===== src/rtl/switch_ctrl_seq.sv =====
// ---------------------------------------------------------------------------
// switch_ctrl_seq
// Control-side sequencer for a column of NUM_SW registered 2x2 switch
// elements. Holds DEPTH swap patterns and replays a programmed run of them,
// one pattern per accepted data beat, then flags when the switched data
// emerges at the column outputs LAT cycles after each beat.
//
// Ports
//   clk         clock
//   rst         asynchronous reset, active-high
//   cfg_we      pattern write strobe (honoured only while idle)
//   cfg_addr    pattern entry to write
//   cfg_data    pattern: bit k = 1 -> switch k swaps its ports
//   start       single-cycle run request (honoured only while idle)
//   pat_base    first pattern entry of the run (sampled with start)
//   pat_len     number of beats in the run, 0..DEPTH (sampled with start)
//   beat_valid  data beat presented to the switch inputs this cycle
//   sw_set      switch_set bus, one bit per switch element
//   out_valid   switched data valid at the column outputs this cycle
//   busy        run in progress
//   done        one-cycle pulse: run complete
//   cfg_err     one-cycle pulse: pattern write rejected because busy
// ---------------------------------------------------------------------------
module switch_ctrl_seq #(
  parameter int NUM_SW = 8,
  parameter int DEPTH  = 16,
  parameter int LAT    = 3
) (
  input  logic                       clk,
  input  logic                       rst,
  input  logic                       cfg_we,
  input  logic [$clog2(DEPTH)-1:0]   cfg_addr,
  input  logic [NUM_SW-1:0]          cfg_data,
  input  logic                       start,
  input  logic [$clog2(DEPTH)-1:0]   pat_base,
  input  logic [$clog2(DEPTH):0]     pat_len,
  input  logic                       beat_valid,
  output logic [NUM_SW-1:0]          sw_set,
  output logic                       out_valid,
  output logic                       busy,
  output logic                       done,
  output logic                       cfg_err
);

  localparam int AW = $clog2(DEPTH);

  // Only the oldest beat left in the latency pipe: the run's final beat is
  // leaving the column this cycle.
  localparam logic [LAT-1:0] LAST_ONLY = LAT'(1) << (LAT - 1);

  typedef enum logic [1:0] {
    S_IDLE,
    S_RUN,
    S_DRAIN
  } state_t;

  state_t            state_q, state_d;
  logic [NUM_SW-1:0] pat_mem [DEPTH];
  logic [AW-1:0]     ptr_q;
  logic [AW:0]       rem_q;
  logic [LAT-1:0]    vpipe_q;
  logic [NUM_SW-1:0] sw_q;
  logic              done_zero_q;
  logic              cfg_err_q;

  logic              idle;
  logic              accept;
  logic              last_out;

  assign idle     = (state_q == S_IDLE);
  assign last_out = (vpipe_q == LAST_ONLY);

  // NOTE: every signal assigned here gets a default first so no path leaves
  // it unassigned; otherwise synthesis infers a latch to hold the old value.
  always_comb begin
    state_d = state_q;
    accept  = 1'b0;
    case (state_q)
      S_IDLE: begin
        if (start && (pat_len != '0)) state_d = S_RUN;
      end
      S_RUN: begin
        if (beat_valid) begin
          accept = 1'b1;
          if (rem_q == (AW+1)'(1)) state_d = S_DRAIN;
        end
      end
      S_DRAIN: begin
        if (last_out) state_d = S_IDLE;
      end
      default: state_d = S_IDLE;
    endcase
  end

  // NOTE: sequential state uses non-blocking assignments so every register
  // samples the pre-edge values, independent of statement order.
  always_ff @(posedge clk or posedge rst) begin
    if (rst) begin
      state_q     <= S_IDLE;
      ptr_q       <= '0;
      rem_q       <= '0;
      vpipe_q     <= '0;
      sw_q        <= '0;
      done_zero_q <= 1'b0;
      cfg_err_q   <= 1'b0;
    end else begin
      state_q     <= state_d;
      vpipe_q     <= {vpipe_q[LAT-2:0], accept};
      done_zero_q <= idle && start && (pat_len == '0);
      cfg_err_q   <= cfg_we && !idle;
      if (idle && start) begin
        ptr_q <= pat_base;
        rem_q <= pat_len;
      end else if (accept) begin
        // Pattern lands the cycle the switch element samples switch_set.
        sw_q  <= pat_mem[ptr_q];
        ptr_q <= ptr_q + AW'(1);  // DEPTH is a power of 2: wraps naturally
        rem_q <= rem_q - (AW+1)'(1);
      end
    end
  end

  // NOTE: the pattern file has no reset; software programs it before use,
  // and leaving it unreset lets it map onto plain RAM/register-file cells.
  always_ff @(posedge clk) begin
    if (cfg_we && idle) pat_mem[cfg_addr] <= cfg_data;
  end

  assign sw_set    = sw_q;
  assign out_valid = vpipe_q[LAT-1];
  assign busy      = !idle;
  assign done      = done_zero_q || ((state_q == S_DRAIN) && last_out);
  assign cfg_err   = cfg_err_q;

endmodule


===== config.mk =====
export PLATFORM = asap7
export DESIGN_NAME = switch_ctrl_seq
export DESIGN_NICKNAME = d
export VERILOG_FILES = /design/src/rtl/switch_ctrl_seq.sv
export SDC_FILE = /design/constraint.sdc
export NUM_CORES = 1
export LEC_CHECK = 0
export ABC_AREA = 1
export BUFFER_PORTS_ARGS = -buffer_cell BUFx2_ASAP7_75t_R
export CAP_MARGIN = 20
export CORE_MARGIN = 2
export CORE_UTILIZATION = 35
export CORNER = WC
export DETAILED_ROUTE_END_ITERATION = 12
export GPL_TIMING_DRIVEN = 0
export PLACE_DENSITY_LB_ADDON = 0.05
export SYNTH_ARGS = -nofsm -noshare
export SYNTH_HDL_FRONTEND = slang
export SYNTH_SLANG_ARGS = --single-unit

===== constraint.sdc =====
# times in ps, capacitances in fF
create_clock -name clk -period 930 [get_ports clk]
set_input_delay 139.5 -clock clk [delete_from_list [all_inputs] [get_ports clk]]
set_output_delay 139.5 -clock clk [all_outputs]
set_load 10 [all_outputs]

==> impl_metrics.ini <==
[route]
drc = 0
dr.pass1.iters = 4
avgRoutedWirePerCell_microns = 2.54
routed_via_density = 6.81
vias = 7225
drt_wl_total_mm = 2.70
antenna_left = 0
drtIter0Drc = 101

[clock_network]
path_clk_slew_ps = 24
cts_resized = 0
htree_levels = 4
clk_path_buf_depth = 2
cts_made_buffers = 17
cts.sinks = 152
cts_setup_buffers = 0
root_buffer = BUFx4
cts_tree = done
cts_hold_buf = 0
clk_latency_ps = 127

[synth]
syn_area_sq_um = 115
ys_types = 33
synth_area_leaders = DFFHQNx1 (32%), OAI21x1 (18%), NAND2x1 (10%), AOI21x1 (8.4%), DFFASRHQNx1 (7.9%)
avgSynthCellArea_sq_um = 0.136
yosys.area.top_type = DFFHQNx1
yosysSeqAreaShare = 0.403
yosys_warnings = 1
synthCells = 844
synth-seq-cells = 152
netlist.area_leader.share = 0.324

[sta]
min_period_ps = 548
period_share = 0.589
hold_violations = 0
setup_viol = 0
fin_tns_setup_ps = 0
worst_pin_slew_ps = 174
slew_headroom = 0.456
finClkSkew_ps = 8.12
rsz0062_at_grt = no
max_freq_mhz = 1830
drv_slew = 0
holdWs_ps = 23.8

[worst_setup_path]
end_kind = primary output
worstPathArrival_ps = 408
worstPathRequired_ps = 791
start_kind = flop
setup.worst_path.class = reg -> out
cp_max_fo = 4
rrSetupSlack_ps = 527
cpMaxStageDelayCell = DFFASRHQNx1
reg2regPathDepth = 6
timing.rr.start = state_q[1]
startpoint = state_q[0]
timing.critical_path.to = done
cp_cell_sequence = INVx1 -> NOR2x1 -> AO21x1 -> BUFx2
max_stage_delay_ps = 126
timing.rr.end = pat_mem[4][6]

[grt]
grt_pass1_vias = 6901
grt_max_degree = 18
grt_first_pass_wirelength_mm = 4.10
globalRouteOverflowTotal = 0
grtUsageTotal = 0.0692

[placement]
dp_hpwl_mm = 2.11
place_area_sq_um = 122
placedCellCount = 1029
numPortBuffers = 29
place_congestion = 0.564

[power]
power.switching_mw = 0.325
power_density_nw_per_um2 = 6610
power_frac_seq = 0.393
ir_drop_v = 0.00163
p_int_mw = 0.526
power.total_mw = 0.853
pwr-share-clk = 0.204
p_leak_nw = 1450
pwr-share-comb = 0.404
p_sw_frac = 0.382

[run_status]
status = complete, no violations

[final_layout]
stdcell_count = 1061
diodes = 0
syn2layout_area_growth_pct = 12.0
layout.nets = 942
fin_area_sq_um = 129
fillerInstances = 1610
drive_gt1_frac = 0.184

[flow_run]
max_cap_violations = 0

[floorplanning]
die_w_microns = 22.1
rows = 66
start_util = 0.358
fp.dieH_microns = 22.1
dieArea_sq_um = 490
core-area_sq_um = 321
pin_count = 38

[hold_path]
hold_class = in -> async
==> power groups by stage <==
stage | Sequential, mW | Clock, mW | Combinational [mW]
6_report | 0.335 | 0.174 | 0.344
5_1_grt | 0.340 | 0.181 | 0.365
4_1_cts | 0.335 | 0.176 | 0.349
3_5_place_dp | 0.341 | 0 | 0.348
3_3_place_gp | 0.340 | 0 | 0.345
2_1_floorplan | 0.334 | 0 | 0.294
==> worst max-delay path, delay by kind of cell (launching register included) <==
| family | cells | cell delay (ps) |
|---|---|---|
| flops | 1 | 126 |
| simple gates | 1 | 25 |
| compound gates | 1 | 37 |
| buf+inv | 2 | 93 |
==> registers in the layout, summed over array words and instances, names as in the netlist <==
register,count
cfg_err,1
done_zero_q,1
pat_mem,128
ptr_q,4
rem_q,5
state_q,2
sw_set,8
vpipe_q,3
==> per-stage QoR <==
stage	setup slack (ps)	utilization
3_5_place_dp	504	0.381
6_report	382	0.401
3_3_place_gp	508	0.380
5_1_grt	364	0.401
2_1_floorplan	474	-
4_1_cts	376	0.401
==> per-layer routing <==
layer | up-vias | wire (microns) | track usage
M3 | 233 | 1400 | 0.147
M5 | 0 | 30 | 0.0110
M7 | - | 0 | 0
M2 | 4127 | 1150 | 0.157
M1 | 2841 | - | -
M6 | 0 | 0 | 0
M4 | 24 | 118 | 0.0181
==> cells by family after synthesis <==
kind of cell,share of synthesized area
AOI/OAI and AO/OA,0.299
xor gates and xnor gates,0.00557
buffers and inverters,0.101
DFF,0.403
other,0.000380
and+or+nand+nor,0.191
==> worst min-delay path by stage <==
stage	start	to	slack, ps
finish	rst	sw_set[5]	24
CTS	rst	sw_set[5]	19
floorplan	pat_mem[3][3]	pat_mem[3][3]	73
global route	rst	sw_set[0]	15
global placement	vpipe_q[0]	vpipe_q[1]	75
detailed placement	pat_mem[3][5]	pat_mem[3][5]	76
==> placed cells by master (no fill, tap or decap), types with 2 or more instances in the layout <==
master,instances
BUFx3,6
BUFx24,5
AOI22x1,17
INVx3,6
AND3x4,5
TIEHIx1,24
NAND2x2,2
AO21x1,7
XOR2x2,4
BUFx12f,3
NAND2x1,136
AND3x1,2
AOI21x1,83
AND2x2,18
AO32x1,2
NOR2x1,23
INVx2,2
BUFx2,52
BUFx4f,7
DFFASRHQNx1,24
NAND3x1,8
OAI21x1,176
BUFx4,2
BUFx6f,21
OR3x1,9
DFFHQNx1,128
BUFx10,17
AO221x1,5
NOR2x2,3
INVx1,111
AND2x4,16
==> area by class of cell <==
cell class	instances	area, sq um	share of cell area
multi-input combinational	519	57.1	0.443
sequential	152	46.4	0.360
buffer	57	6.50	0.0504
clock buffer	27	6.23	0.0483
inverter	115	5.13	0.0398
tap	132	3.85	0.0298
timing repair buffer	30	2.35	0.0182
tie	24	1.05	0.00814
clock inverter	5	0.365	0.00283
==> synth_stat cells, drive strengths merged <==
cell,number
XOR2,4
DFFHQN,128
OAI21,176
NAND3,8
BUF,57
DFFASRHQN,24
AOI21,83
NAND2,138
AND3,7
AO21,7
NOR2,26
AND2,34
AND4,1
AO32,2
OAI22,1
TIEHI,1
INV,115
AOI22,17
OR4,1
OR3,9
AO221,5
Power figures use the tool's default switching activity.
